--- config.mk ---
export PLATFORM = ihp-sg13g2
export DESIGN_NAME = rr_burst_arbiter
export DESIGN_NICKNAME = d
export VERILOG_FILES = /design/src/rtl/rr_burst_arbiter.sv
export SDC_FILE = /design/constraint.sdc
export NUM_CORES = 1
export LEC_CHECK = 0
export ABC_AREA = 1
export BUFFER_PORTS_ARGS = -buffer_cell sg13g2_buf_4
export CORE_AREA = 20 20 127 183
export CTS_CLUSTER_DIAMETER = 40
export DETAILED_ROUTE_END_ITERATION = 8
export DIE_AREA = 0 0 147 203
export GPL_ROUTABILITY_DRIVEN = 0
export PLACE_DENSITY = 0.79
export SLEW_MARGIN = 15
export SYNTH_ARGS = -nofsm -noshare
export SYNTH_HDL_FRONTEND = slang
export SYNTH_SLANG_ARGS = --single-unit
--- constraint.sdc ---
create_clock -name clk -period 1.75 [get_ports clk]
set_input_delay 0.0875 -clock clk [delete_from_list [all_inputs] [get_ports clk]]
set_output_delay 0.0875 -clock clk [all_outputs]
set_load 0.01 [all_outputs]
--- src/rtl/rr_burst_arbiter.sv ---
// Round-robin burst arbiter: grant held from first beat until last (optional watchdog: ARB_TIMEOUT_EN).
// Latency: one cycle from IDLE to grant; beats pass combinationally while locked; one IDLE bubble between bursts.
// Backpressure: out_ready is routed only to the granted requester's req_ready; the others stay 0.
module rr_burst_arbiter #(
  parameter int N_REQ       = 8,
  parameter int DATA_W      = 32,
  parameter int TIMEOUT_CYC = 16,
  localparam int IW         = $clog2(N_REQ)
) (
  input  logic                    clk,
  input  logic                    rst_n,
  input  logic [N_REQ-1:0]        req_valid,
  input  logic [N_REQ*DATA_W-1:0] req_data,
  input  logic [N_REQ-1:0]        req_last,
  output logic [N_REQ-1:0]        req_ready,
  output logic                    out_valid,
  output logic [DATA_W-1:0]       out_data,
  output logic                    out_last,
  input  logic                    out_ready,
  output logic [IW-1:0]           out_id,
  output logic [N_REQ-1:0]        grant,
  output logic                    busy,
  output logic                    timeout_err
);

  typedef enum logic {IDLE = 1'b0, LOCK = 1'b1} state_t;

  state_t           state, state_nxt;
  logic [N_REQ-1:0] grant_nxt;
  logic [IW-1:0]    gidx, gidx_nxt;
  logic [IW-1:0]    last_grant, last_grant_nxt;
  logic [IW-1:0]    rr_idx, cand;
  logic             rr_found;
  logic             xfer;
  logic             stall_hit;

  assign busy      = (state == LOCK);
  assign out_id    = gidx;
  assign out_valid = busy & req_valid[gidx];
  assign out_last  = busy & req_last[gidx];
  assign out_data  = req_data[gidx*DATA_W +: DATA_W];
  assign req_ready = out_ready ? grant : '0;
  assign xfer      = out_valid & out_ready;

  // Offsets 1..N_REQ from last_grant: last_grant itself is reached only when nobody else is valid.
  always_comb begin
    rr_found = 1'b0;
    rr_idx   = last_grant;
    cand     = last_grant;
    for (int k = 1; k <= N_REQ; k++) begin
      cand = IW'((int'(last_grant) + k) % N_REQ);
      if (!rr_found && req_valid[cand]) begin
        rr_found = 1'b1;
        rr_idx   = cand;
      end
    end
  end

`ifdef ARB_TIMEOUT_EN
  logic [7:0] stall_cnt;

  assign stall_hit = busy && !xfer && (stall_cnt == 8'(TIMEOUT_CYC - 1));

  always_ff @(posedge clk or negedge rst_n) begin
    if (!rst_n) begin
      stall_cnt   <= '0;
      timeout_err <= 1'b0;
    end else begin
      timeout_err <= stall_hit;
      if (!busy || xfer || stall_hit) stall_cnt <= '0;
      else                            stall_cnt <= stall_cnt + 8'd1;
    end
  end
`else
  assign stall_hit   = 1'b0;
  assign timeout_err = 1'b0;
`endif

  always_comb begin
    state_nxt      = state;
    grant_nxt      = grant;
    gidx_nxt       = gidx;
    last_grant_nxt = last_grant;
    case (state)
      IDLE: begin
        if (rr_found) begin
          state_nxt = LOCK;
          grant_nxt = N_REQ'(1) << rr_idx;
          gidx_nxt  = rr_idx;
        end
      end
      LOCK: begin
        if ((xfer && out_last) || stall_hit) begin
          state_nxt      = IDLE;
          grant_nxt      = '0;
          last_grant_nxt = gidx;
        end
      end
      default: begin
        state_nxt = IDLE;
        grant_nxt = '0;
      end
    endcase
  end

  always_ff @(posedge clk or negedge rst_n) begin
    if (!rst_n) begin
      state      <= IDLE;
      grant      <= '0;
      gidx       <= '0;
      last_grant <= IW'(N_REQ - 1);
    end else begin
      state      <= state_nxt;
      grant      <= grant_nxt;
      gidx       <= gidx_nxt;
      last_grant <= last_grant_nxt;
    end
  end

endmodule
# Word level (Yosys, flattened, before mapping)
# Index checks and enable logic that the tools add are counted.
# word_totals
elab_cells	90
regBits	15
inputBits	275
# op_classes
mux	43
n_eq_ne	2
shift	2
bitwise_logic	4
n_reduce_logical	18
magnitude_cmp	9
add_sub_neg	8
# ops
operator	count
variable part select 256 x 9 -> 32 bit	1
< comparator 3 x 4 -> 1 bit (second input constant)	9
binary-select mux 1 bit (select 3 bit)	10
2-to-1 mux 3 bit	8
2-to-1 mux 8 bit	3
2-to-1 mux 1 bit	20
case mux 8 bit (2 select lines)	1
adder 3 bit (second input constant)	4
logical AND 1 bit	8
<< shifter 1 x 3 -> 8 bit (first input constant)	1
logical NOT 1 bit	7
adder 3 x 1 -> 3 bit (second input constant)	2
adder 3 x 2 -> 3 bit (second input constant)	2
AND reduction 2 bit	3
bitwise AND 1 bit	3
inequality test 2 x 1 -> 1 bit (second input constant)	1
inequality test 2 bit (second input constant)	1
case mux 1 bit (2 select lines)	1
inverter 1 bit	1

# Longest topological paths before layout
# Gate-level depths: netlist of run 1.
# logic_depth
word_depth	28
ltp_mapped	19
depth_no_buf	18

# Worst setup path before layout of run 1
# No wires, ideal clock.
# synth_path
kind	register to register
startpoint	reg last_grant[2]
endpoint	reg grant[0]
stages_incl_launch_ff	17
t_arrival_ns	1.562
synth_period_minus_slack_ns	1.680
setup_ns	0.118
setup_slack_ns	0.070
required_time_ns	1.632
path_cell_list	dfrbpq_1 > buf_16 > xnor2_1 > a21oi_2 > nand2_2 > nand2_2 > nor2_2 > nand2_2 > nor2b_2 > nand2_1 > nor3_1 > nand2b_1 > buf_8 > and2_1 > buf_8 > nand2_1 > nand2_2
# synth_between
elab_chain_cells	28
# synth_rtl
element	line_no	text
from (decl)	31	logic [IW-1:0] last_grant, last_grant_nxt;
from (signal assigned)	111	last_grant <= IW'(N_REQ - 1);
from (signal assigned)	116	last_grant <= last_grant_nxt;
adder 3 x 1 -> 3 bit	51	cand = IW'((int'(last_grant) + k) % N_REQ);
binary-select mux 1 bit (select 3 bit)	52	if (!rr_found && req_valid[cand]) begin
2-to-1 mux 1 bit (implied by the code)	52	
2-to-1 mux 1 bit	52	
logical NOT 1 bit	52	
logical AND 1 bit	52	
2-to-1 mux 1 bit	52	
logical NOT 1 bit	52	
(+12 left out)	--	
logical AND 1 bit	52	
2-to-1 mux 1 bit	52	
logical NOT 1 bit	52	
logical AND 1 bit	52	
2-to-1 mux 3 bit	52	
<< shifter 1 x 3 -> 8 bit	88	grant_nxt = N_REQ'(1) << rr_idx;
2-to-1 mux 8 bit	86	if (rr_found) begin
case mux 8 bit (2 select lines)	84	case (state)
to (signal assigned)	114	grant <= grant_nxt;
to (decl)	21	output logic [N_REQ-1:0] grant,
# Several ways; a longest one is shown, not always the timed one. The select of a mux whose other input is x is not followed.
# A chain may end at the register's enable or synchronous reset.

# Worst setup path in the final report of run 1
# layout_path
startpoint	reg last_grant[0]
endpoint	reg grant[6]
# Same word-level chain as after synthesis.

==> metrics.md, run 1 <==
| Metric | Value |
|---|---|
| GR Util Metal4 | `0.00214` |
| Pins Over Slew Limit | `0` |
| Xor/xnor share of the synthesized area | `0.00862` |
| Synth top cells by count | `207 x o21ai_1, 87 x inv_1, 79 x nand2_1` |
| Pwr Density | `roughly 600 mW/mm^2` |
| CTS tree | `built` |
| Reg clk slew, reported paths | `~0.020 ns` |
| CP Class | `flop to flop` |
| Max Fclk | `between 500 and 600 MHz` |
| Tap cell count | `0` |
| Worst path bufs/invs | `4` |
| Worst setup SP type | `flop` |
| H-tree depth | `2` |
| Via density | `between 5 and 6` |
| Detailed Place HPWL | `approximately 26000 microns` |
| Complex-gate fraction of the synthesized area | `0.390` |
| R2R setup slack | `0.04 ns` |
| Commonest register cell after synthesis | `dfrbpq_1` |
| Worst R2R Start | `last_grant[0]` |
| TNS Setup | `0 ns` |
| Simple-Gate Fraction of Synth Area | `0.251` |
| Die Y | `203 microns` |
| # diodes | `0` |
| # IOs | `330` |
| Largest net degree at the start of global routing | `9` |
| Critical path's largest stage delay | `about 0.24 ns` |
| Slew headroom | `0.902` |
| Max-cap check violation count | `0` |
| Overall die width | `roughly 150 microns` |
| Syn nets | `between 900 and 1k` |
| Area share of the largest cell type after synthesis | `0.279` |
| #FFs+latches synth | `15` |
| Max Clock Skew | `0.00265 ns` |
| Gr busiest metal | `Metal2` |
| Worst skew pair latency | `0.14 ns` |
| Dominant cells by area after synthesis | `o21ai_1 28%, dfrbpq_1 11%, a21oi_1 10%, mux2_1 9.2%, nand2_1 8.5%` |
| Synth cell types | `28` |
| Syn_area_per_cell | `9.63 sq um` |
| Metal2 Use GR | `0.342` |
| CTS Root Cell | `buf_8` |
| Crit-path max FO | `8` |
| Initial antenna violation count | `0` |
| CP delay by family, top | `simple AND/OR/NAND/NOR gates` |
| RSZ-0062 raised after global routing | `yes` |
| Status | `finished clean` |
| IO Port Bufs | `around 330` |
| Hold Crit Class | `primary input to asynchronous set/reset pin` |
| DP Area | `0.0117 sq mm` |
| Final setup viols | `0` |
| CP Cell Sequence | `xnor2_1 > buf_2 > nand2_2 > nand2_2 > nand2_2 > nand2_2 > nor2_2 > nand2_2 > nor2b_2 > nand3_1 > buf_2 > nand2_2 > xnor2_1 > buf_4 > inv_4 > nand3_1 > nand2_2` |
| Maximum root-to-sink buffer count | `2` |
| Period utilization | `0.978` |
| Seq/Total Area, Yosys | `0.109` |
| Cell repeated most along the worst path | `nand2_2` |
| Drt wl/cell | `around 27 microns` |
| Hold slack final | `roughly 0.16 ns` |
| Die area | `just under 0.03 sq mm` |
| Core area | `~0.017 sq mm` |
| NumNets Final | `between 1k and 1.5k` |
| Setup crit end kind | `flop` |
| Post-Syn Area | `0.00673 sq mm` |
| WP data required | `approximately 1.8 ns` |
| DR iter-0 viols | `~330` |
| # DRC | `0` |
| CP Data Arrival Time | `~1.7 ns` |
| Slowest stage cell on the critical path | `dfrbpq_2` |
| Area delta synth->final | `80.9%` |
| TritonRoute pass-1 iters | `4` |
| Share of post-route cells with drive strength above 1 | `0.373` |
| Maximum VDD drop | `11.3 mV` |
| R2R cell count | `17` |
| Starting Density | `0.398` |
| Antenna Violating Nets Remaining | `0` |
| WL final | `roughly 30000 microns` |
| GRT overflow | `0` |
| Pleak | `0.402 uW` |
| Proportion of synthesized area in mux cells | `0.0916` |
| Cell taking the most area after synthesis | `o21ai_1` |
| Max-fanout violation count | `0` |
| Worst slew pin tran | `roughly 0.25 ns` |
| Final instance area | `~0.012 sq mm` |
| Final hold vios | `0` |
| Total Power | `between 7000 and 8000 uW` |
| Grt Metal3 use | `0.181` |
| Clock buffer count from CTS | `5` |
| Yosys Warn Count | `1` |
| Total Routing Usage GR | `0.126` |
| Synth Instances | `about 700` |
| Top-count cell post-synth | `o21ai_1` |
| RR Endpoint | `grant[6]` |
| Vias in the first global route | `around 5.5k` |
| Combinational family with the most area after synthesis | `compound AO/OA/AOI/OAI gates` |
| Final min period | `1.71 ns` |
| Rows | `42` |
| Clk sinks | `15` |
| Via count | `roughly 6k` |
| Global-route wire length before repair | `41400 microns` |
[flip-flops by register name (all words and copies together), names as in the netlist]
signal	flops
last_grant	3
busy	1
grant	8
out_id	3
[cells by family after synthesis]
family | count (synthesis)
and+or+nand+nor | 211
AOI/OAI and AO/OA | 288
buffers and inverters | 146
other | 1
xor gates and xnor gates | 4
DFF | 15
muxes | 34
[per-layer routing]
| metal | routed length [microns] | part of all wire |
|---|---|---|
| Metal2 | 16100 | 0.54 |
| Metal3 | 11800 | 0.40 |
| Metal4 | 1600 | 0.054 |
| Metal5 | 3 | 0.00010 |
[worst max-delay path by stage]
stage / slack (ns) / from / to / cells after the start
after CTS: 0.01 / last_grant[0] / grant[6] / 18
after detailed placement: -0.05 / last_grant[0] / grant[2] / 16
after global routing: -0.1 / last_grant[0] / grant[2] / 15
final: 0.04 / last_grant[0] / grant[6] / 17
after global placement: 0.02 / last_grant[0] / grant[4] / 16
after floorplan: 0.07 / last_grant[2] / grant[0] / 16
[layout by cell type, fill, tap and decap left out, drive strengths merged]
cell type | netlist | layout
nor2b | 4 | 4
xor2 | 1 | 1
mux2 | 34 | 34
buf | 57 | 447
o21ai | 207 | 207
nor2 | 73 | 73
nor3 | 2 | 2
tielo | 1 | 1
nand2b | 5 | 5
dfrbpq | 15 | 15
nand3 | 27 | 27
a21oi | 78 | 78
inv | 89 | 90
xnor2 | 3 | 3
nand3b | 3 | 3
nand2 | 93 | 93
and2 | 3 | 3
and3 | 1 | 1
a22oi | 3 | 3
[final cells by class]
class,count,area (sq um)
timing repair buffer,442,5690
multi-input combinational,537,5120
fill,912,4740
sequential,15,738
inverter,89,499
clock buffer,5,118
tie,1,7.26
clock inverter,1,5.44
[per-stage QoR]
| step | setup WS (ns) | cells | util |
|---|---|---|---|
| global placement | 0.0196 | 1061 | 0.689 |
| global route | -0.0994 | 1090 | 0.720 |
| CTS | 0.0147 | 1070 | 0.700 |
| finish | 0.0384 | 1090 | 0.720 |
| detailed placement | -0.0488 | 1061 | 0.689 |
| floorplan | 0.0703 | 699 | - |
[worst register-to-register path, stage delays in order, from the launching register on]
cell and delay (ns):
dfrbpq_2 0.24, xnor2_1 0.14, buf_2 0.11, nand2_2 0.04, nand2_2 0.07, nand2_2 0.05
nand2_2 0.08, nor2_2 0.08, nand2_2 0.06, nor2b_2 0.07, nand3_1 0.13, buf_2 0.12
nand2_2 0.04, xnor2_1 0.09, buf_4 0.14, inv_4 0.04, nand3_1 0.06, nand2_2 0.04
[power breakdown]
part	total [uW]	switching [uW]	internal, uW
sequential	721	81.6	640
clock	311	99.8	211
combinational	6300	3420	2880
total	7340	3600	3730
[what timing repair did]
item | 4_1_cts | 5_1_grt
setup endpoints to repair | 9 | 31
gates resized for setup | 6 | 46
setup buffers | 3 | 20
pin swaps | 4 | 21
hold buffers | 0 | 0
cloned | 0 | 0
(Power assumes the default switching activity.)
==> run 2: changes to the inputs <==
--- a/config.mk
+++ b/config.mk
@@ -5,14 +5,14 @@
 export SDC_FILE = /design/constraint.sdc
 export NUM_CORES = 1
 export LEC_CHECK = 0
-export ABC_AREA = 1
 export BUFFER_PORTS_ARGS = -buffer_cell sg13g2_buf_4
-export CORE_AREA = 20 20 127 183
+export CORE_AREA = 20 20 127 182
 export CTS_CLUSTER_DIAMETER = 40
 export DETAILED_ROUTE_END_ITERATION = 8
-export DIE_AREA = 0 0 147 203
+export DIE_AREA = 0 0 147 202
 export GPL_ROUTABILITY_DRIVEN = 0
-export PLACE_DENSITY = 0.79
+export PLACE_DENSITY = 0.78
+export SKIP_CTS_REPAIR_TIMING = 1
 export SLEW_MARGIN = 15
 export SYNTH_ARGS = -nofsm -noshare
 export SYNTH_HDL_FRONTEND = slang
==> run 2 against run 1 <==
Largest power group unchanged. Synthesized cell count is 53% lower. Worst hold slack worse by 0.012 ns. Final area is 5.9% lower. Setup slack better by 0.034 ns. Flip-flop and latch count stayed put. Area after synthesis is 4.0% lower. First-iteration DRC count is 2.1% higher. Clock skew hardly changed. Final cell count is 36% lower. Via count is 25% lower. Non-clock buffer count is 33 lower. Highest routed layer unchanged.
==> metrics.md, run 2 <==
| Metric | Value |
|---|---|
| Crit-path max FO | `8` |
| Max Fclk | `slightly below 600 MHz` |
| Starting Density | `0.382` |
| Final WS setup | `approximately 0.072 ns` |
| Dominant cells by area after synthesis | `mux4_1 46%, dfrbpq_1 11%, mux2_1 11%, o21ai_1 3.1%, buf_8 2.6%` |
| Synth Instances | `about 330` |
| Max FFs per register | `8` |
| Post-Syn Area | `between 0.006 and 0.007 sq mm` |
| Final instance area | `0.0115 sq mm` |
| IO Port Bufs | `approximately 330` |
| Setup crit end kind | `flop` |
| CP Data Arrival Time | `approximately 1.7 ns` |
| Worst path bufs/invs | `3` |
| Slew headroom | `0.849` |
| CP Class | `flop to flop` |
| Syn nets | `601` |
| Final min period | `approximately 1.7 ns` |
| Synth cell types | `31` |
| Worst slew pin tran | `0.379 ns` |
| Proportion of synthesized area in mux cells | `0.582` |
| Rows | `42` |
| Most common cell after layout, fill and taps aside | `buf_4` |
| DP Area | `roughly 0.011 sq mm` |
| Fill count | `around 800` |
| Slowest stage cell on the critical path | `mux4_1` |
| Pleak | `about 0.47 uW` |
| Reg clk slew, reported paths | `around 0.03 ns` |
| Max Clock Skew | `about 0.0027 ns` |
| Worst skew pair latency | `0.14 ns` |
| Cell count after placement | `about 680` |
| Initial antenna violation count | `0` |
| Final hold vios | `0` |
| # DRC | `0` |
| Final setup viols | `0` |
| DP Worst Slack | `about 0.0078 ns` |
| Hold Crit Class | `primary input to asynchronous set/reset pin` |
| Syn_area_per_cell | `19.8 sq um` |
| Status | `finished clean` |
| Overall die width | `roughly 150 microns` |
| Via density | `6.47` |
| Total Routing Usage GR | `0.135` |
| Worst setup SP type | `flop` |
| Multi-input logic area | `0.00510 sq mm` |
| Period utilization | `0.959` |
| Largest Register | `grant` |
| Clock buffer count from CTS | `5` |
| Detailed Place HPWL | `around 28000 microns` |
| DR iter-0 viols | `340` |
| Pwr Density | `between 600 and 700 mW/mm^2` |
| Maximum VDD drop | `between 7 and 8 mV` |
| Synth top cells by count | `78 x mux4_1, 40 x mux2_1, 22 x o21ai_1` |
| Complex-gate fraction of the synthesized area | `0.0724` |
| CP delay by family, top | `compound AO/OA/AOI/OAI gates` |
| Clk sinks | `15` |
| TritonRoute pass-1 iters | `4` |
| Antenna Violating Nets Remaining | `0` |
| Seq/Total Area, Yosys | `0.114` |
| Maximum root-to-sink buffer count | `2` |
| Cell taking the most area after synthesis | `mux4_1` |
| WP data required | `approximately 1.7 ns` |
| Top-count cell post-synth | `mux4_1` |
| Area delta synth->final | `77.5%` |
| Pins Over Slew Limit | `0` |
| Critical path's largest stage delay | `0.25 ns` |
| # diodes | `0` |
| Most frequent cells in the layout | `330 x buf_4, 78 x mux4_1, 64 x buf_1` |
| CTS Root Cell | `buf_8` |
| # IOs | `330` |
| Max-fanout violation count | `0` |
| Max-cap check violation count | `0` |
| Hold slack final | `0.153 ns` |
| TNS Setup | `0 ns` |
| GRT overflow | `0` |
| Tap cell count | `0` |
| Die area | `a little under 0.03 sq mm` |
| Core area | `between 0.015 and 0.02 sq mm` |
| Area share of the largest cell type after synthesis | `0.460` |
| #FFs+latches synth | `15` |
| Share of post-route cells with drive strength above 1 | `0.524` |
| Non-filler cells, final | `697` |
| Vias in the first global route | `approximately 4.4k` |
| CP Cell Sequence | `buf_8 > mux4_1 > nor2_2 > o21ai_1 > a221oi_1 > buf_2 > a221oi_1 > buf_1 > nor3_2 > nand2_2 > o21ai_1` |
| WL final | `between 30000 and 40000 microns` |
| Simple-Gate Fraction of Synth Area | `0.117` |
| Global-route wire length before repair | `about 42000 microns` |
| Die Y | `between 200 and 250 microns` |
| Via count | `~4.5k` |
| Largest net degree at the start of global routing | `9` |
| Xor/xnor share of the synthesized area | `0.0157` |
| Yosys Warn Count | `1` |
| NumNets Final | `between 900 and 1k` |
| CTS tree | `built` |
| Commonest register cell after synthesis | `dfrbpq_1` |
| Combinational family with the most area after synthesis | `multiplexers` |
| Drt wl/cell | `between 40 and 50 microns` |
| Register area | `around 740 sq um` |
| RSZ-0062 raised after global routing | `yes` |
| H-tree depth | `2` |
[run 2: cell types whose count changed after synthesis, sizes merged, moves of 5 or more]
cell and change:
a21oi -66, a221oi +6, and2 +12, buf -13, inv -84, mux2 +9
mux4 +78, nand2 -76, nand3 -23, nor2 -53, nor2b +6, o21ai -185
or2 +5
[run 2: metal layers]
metal	track usage	wire [microns]	vias to the layer above
Metal5	0	45	-
Metal1	-	-	2123
Metal3	0.190	12500	199
Metal2	0.368	16400	2181
Metal4	0.00427	1600	4
[run 2: cells by family after synthesis]
group / Yosys count
AOI/OAI and AO/OA: 46
and+or+nand+nor: 87
other: 1
muxes: 121
buffers and inverters: 49
xor gates and xnor gates: 7
DFF: 15
[run 2: final timing paths]
path / cells past startpoint / end / startpoint / slack [ns]
worst max-delay path: 11 / grant[0] / last_grant[1] / 0.07
worst min-delay path: 1 / grant[6] / rst_n / 0.15
worst max register to register: 11 / grant[0] / last_grant[1] / 0.07
worst min register to register: 2 / grant[5] / grant[5] / 0.30
max in group asynchronous: 3 / out_id[1] / rst_n / 1.18
min in group clk: 2 / grant[5] / grant[5] / 0.30
[run 2: worst reg2reg max path: stages (launching register included)]
cell and delay, ns:
dfrbpq_2 0.23, buf_8 0.11, mux4_1 0.25, nor2_2 0.09, o21ai_1 0.06, a221oi_1 0.12, buf_2 0.15, a221oi_1 0.10
buf_1 0.10, nor3_2 0.12, nand2_2 0.08, o21ai_1 0.12
[run 2: power breakdown]
part / internal, uW / switching [uW]
registers: 657 / 143
logic: 3710 / 2310
clock network: 211 / 101
[run 2: layout make-up]
class                      count  share of cell area
sequential                    15              0.0646
tie                            1            0.000633
clock buffer                   5              0.0103
clock inverter                 1            0.000475
multi-input combinational    261               0.445
inverter                       5             0.00253
timing repair buffer         409               0.476
[run 2: stage by stage]
stage          total power (uW)   util
4_1_cts                    6950  0.670
6_report                   7130  0.678
2_1_floorplan              4820      -
5_1_grt                    7510  0.678
3_5_place_dp               6620  0.663
3_3_place_gp               6530  0.663
==> run 3: changes to the inputs <==
--- a/config.mk
+++ b/config.mk
@@ -12,6 +12,7 @@
 export DIE_AREA = 0 0 147 202
 export GPL_ROUTABILITY_DRIVEN = 0
 export PLACE_DENSITY = 0.78
+export SETUP_SLACK_MARGIN = 0.4
 export SKIP_CTS_REPAIR_TIMING = 1
 export SLEW_MARGIN = 15
 export SYNTH_ARGS = -nofsm -noshare
==> run 3 against run 2 <==
Setup slack worse by 0.058 ns. Core utilization up 0.83 points. Sequential share of layout area about the same. Final area increased by 1.2%. Register-to-register slack worse by 0.06 ns. Non-clock buffer count is the same. Maximum frequency down 3.3%. Largest cell class unchanged. Highest routed layer unchanged.
==> metrics.md, run 3 (synthesized netlist as in run 2, its figures left out) <==
| Metric | Value |
|---|---|
| Status | `finished clean` |
| Critical path's largest stage delay | `roughly 0.27 ns` |
| Area delta synth->final | `79.6%` |
| Final setup viols | `0` |
| Share of post-route cells with drive strength above 1 | `0.554` |
| Pleak | `roughly 0.46 uW` |
| Drt wl/cell | `between 40 and 50 microns` |
| Max Clock Skew | `0.00298 ns` |
| Detailed Place HPWL | `about 27000 microns` |
| CP Cell Sequence | `buf_8 > mux4_1 > nor2_2 > o21ai_1 > a221oi_1 > buf_2 > buf_1 > a221oi_1 > buf_1 > nor3_2 > nand2_1 > o21ai_1` |
| Overall die width | `between 100 and 150 microns` |
| # DRC | `0` |
| CTS tree | `built` |
| Fill count | `~800` |
| Most common cell after layout, fill and taps aside | `buf_4` |
| Via count | `4432` |
| Slew headroom | `0.910` |
| WL final | `about 30000 microns` |
| Die Y | `between 200 and 250 microns` |
| Final hold vios | `0` |
| Worst setup SP type | `flop` |
| Total Routing Usage GR | `0.127` |
| Total Power | `around 7200 uW` |
| H-tree depth | `2` |
| Tap cell count | `0` |
| Setup crit end kind | `flop` |
| Pwr Density | `623 mW/mm^2` |
| Final min period | `~1.7 ns` |
| Cell count after placement | `674` |
| Multi-input logic area | `about 0.005 sq mm` |
| Max-fanout violation count | `0` |
| Core Util, Final | `0.686` |
| Most frequent cells in the layout | `340 x buf_4, 78 x mux4_1, 45 x buf_1` |
| Reg clk slew, reported paths | `0.03 ns` |
| Register area | `about 750 sq um` |
| Slowest stage cell on the critical path | `mux4_1` |
| Non-filler cells, final | `between 600 and 700` |
| Largest Register | `grant` |
| R2R cell count | `12` |
| Die area | `0.0297 sq mm` |
| Pins Over Slew Limit | `0` |
| IO Port Bufs | `328` |
| Critical path origin | `last_grant[1]` |
| Hold Crit Class | `primary input to asynchronous set/reset pin` |
| RR Endpoint | `grant[3]` |
| Period utilization | `0.992` |
| Worst path bufs/invs | `4` |
| Maximum VDD drop | `around 8.5 mV` |
| WP data required | `approximately 1.8 ns` |
| Global-route wire length before repair | `about 40000 microns` |
| Max-cap check violation count | `0` |
| TNS Setup | `0 ns` |
| CP delay by family, top | `buffers and inverters` |
| Clock buffer count from CTS | `5` |
| NumNets Final | `~970` |
| Worst skew pair latency | `0.14 ns` |
| TritonRoute pass-1 iters | `4` |
| R2R setup slack | `between 0.01 and 0.015 ns` |
| Initial antenna violation count | `0` |
| DR iter-0 viols | `approximately 360` |
| GRT overflow | `0` |
| # diodes | `0` |
| Clk sinks | `15` |
| Core area | `roughly 0.017 sq mm` |
| CP Data Arrival Time | `around 1.7 ns` |
| Largest net degree at the start of global routing | `9` |
| RSZ-0062 raised after global routing | `yes` |
| Max FFs per register | `8` |
| Antenna Violating Nets Remaining | `0` |
| Maximum root-to-sink buffer count | `2` |
| Rows | `42` |
| Worst R2R Start | `last_grant[1]` |
| Crit-path max FO | `8` |
| # IOs | `330` |
| Worst slew pin tran | `0.225 ns` |
| Via density | `approximately 6.3` |
| CTS Root Cell | `buf_8` |
| Max Fclk | `576 MHz` |
| CP Class | `flop to flop` |
| Stages on the worst setup path | `12` |
| Vias in the first global route | `around 4.3k` |
| Starting Density | `0.382` |
| Critical path endpoint | `grant[3]` |
[run 3: cell types whose count changed in the layout (fill, tap and decap cells not counted), moves of 3 or more]
cell and delta:
buf_2 +7, buf_1 -19, dfrbpq_1 -3, buf_4 +10
buf_8 +3, dfrbpq_2 +3
[run 3: routing by layer]
layer / share of wire / GRT usage / routed length, microns
Metal2: 0.53 / 0.340 / 15600
Metal3: 0.42 / 0.183 / 12300
Metal4: 0.058 / 0.00504 / 1730
Metal5: 0.00044 / 0 / 13
[run 3: power breakdown]
group,switching (uW),internal (uW)
Sequential,142,664
Combinational,2300,3800
Clock,103,218
[run 3: worst register-to-register path: stages (launching register included)]
cell	delay [ns]
dfrbpq_2	0.24
buf_8	0.11
mux4_1	0.28
nor2_2	0.09
o21ai_1	0.08
a221oi_1	0.10
buf_2	0.12
buf_1	0.07
a221oi_1	0.08
buf_1	0.11
nor3_2	0.12
nand2_1	0.10
o21ai_1	0.10
[run 3: worst min path at each step]
stage	endpoint	startpoint	slack (ns)
2_1_floorplan	busy	rst_n	0.18
3_3_place_gp	grant[7]	grant[7]	0.30
3_5_place_dp	grant[1]	grant[1]	0.30
4_1_cts	grant[1]	rst_n	0.17
5_1_grt	grant[1]	rst_n	0.17
6_report	grant[1]	rst_n	0.17
[run 3: stage by stage]
stage	hold slack [ns]	worst slack [ns]	area [sq um]
after floorplan	0.185	0.257	6480
after global placement	0.300	0.103	11100
after detailed placement	0.299	0.0367	11100
after CTS	0.171	0.0223	11200
after global routing	0.169	-0.0721	11600
final	0.173	0.0145	11600
[run 3: layout make-up]
class                      instances  area share
sequential                        15      0.0642
multi-input combinational        261       0.439
clock inverter                     1    0.000469
tie                                1    0.000625
timing repair buffer             409       0.482
clock buffer                       6      0.0108
inverter                           5     0.00250
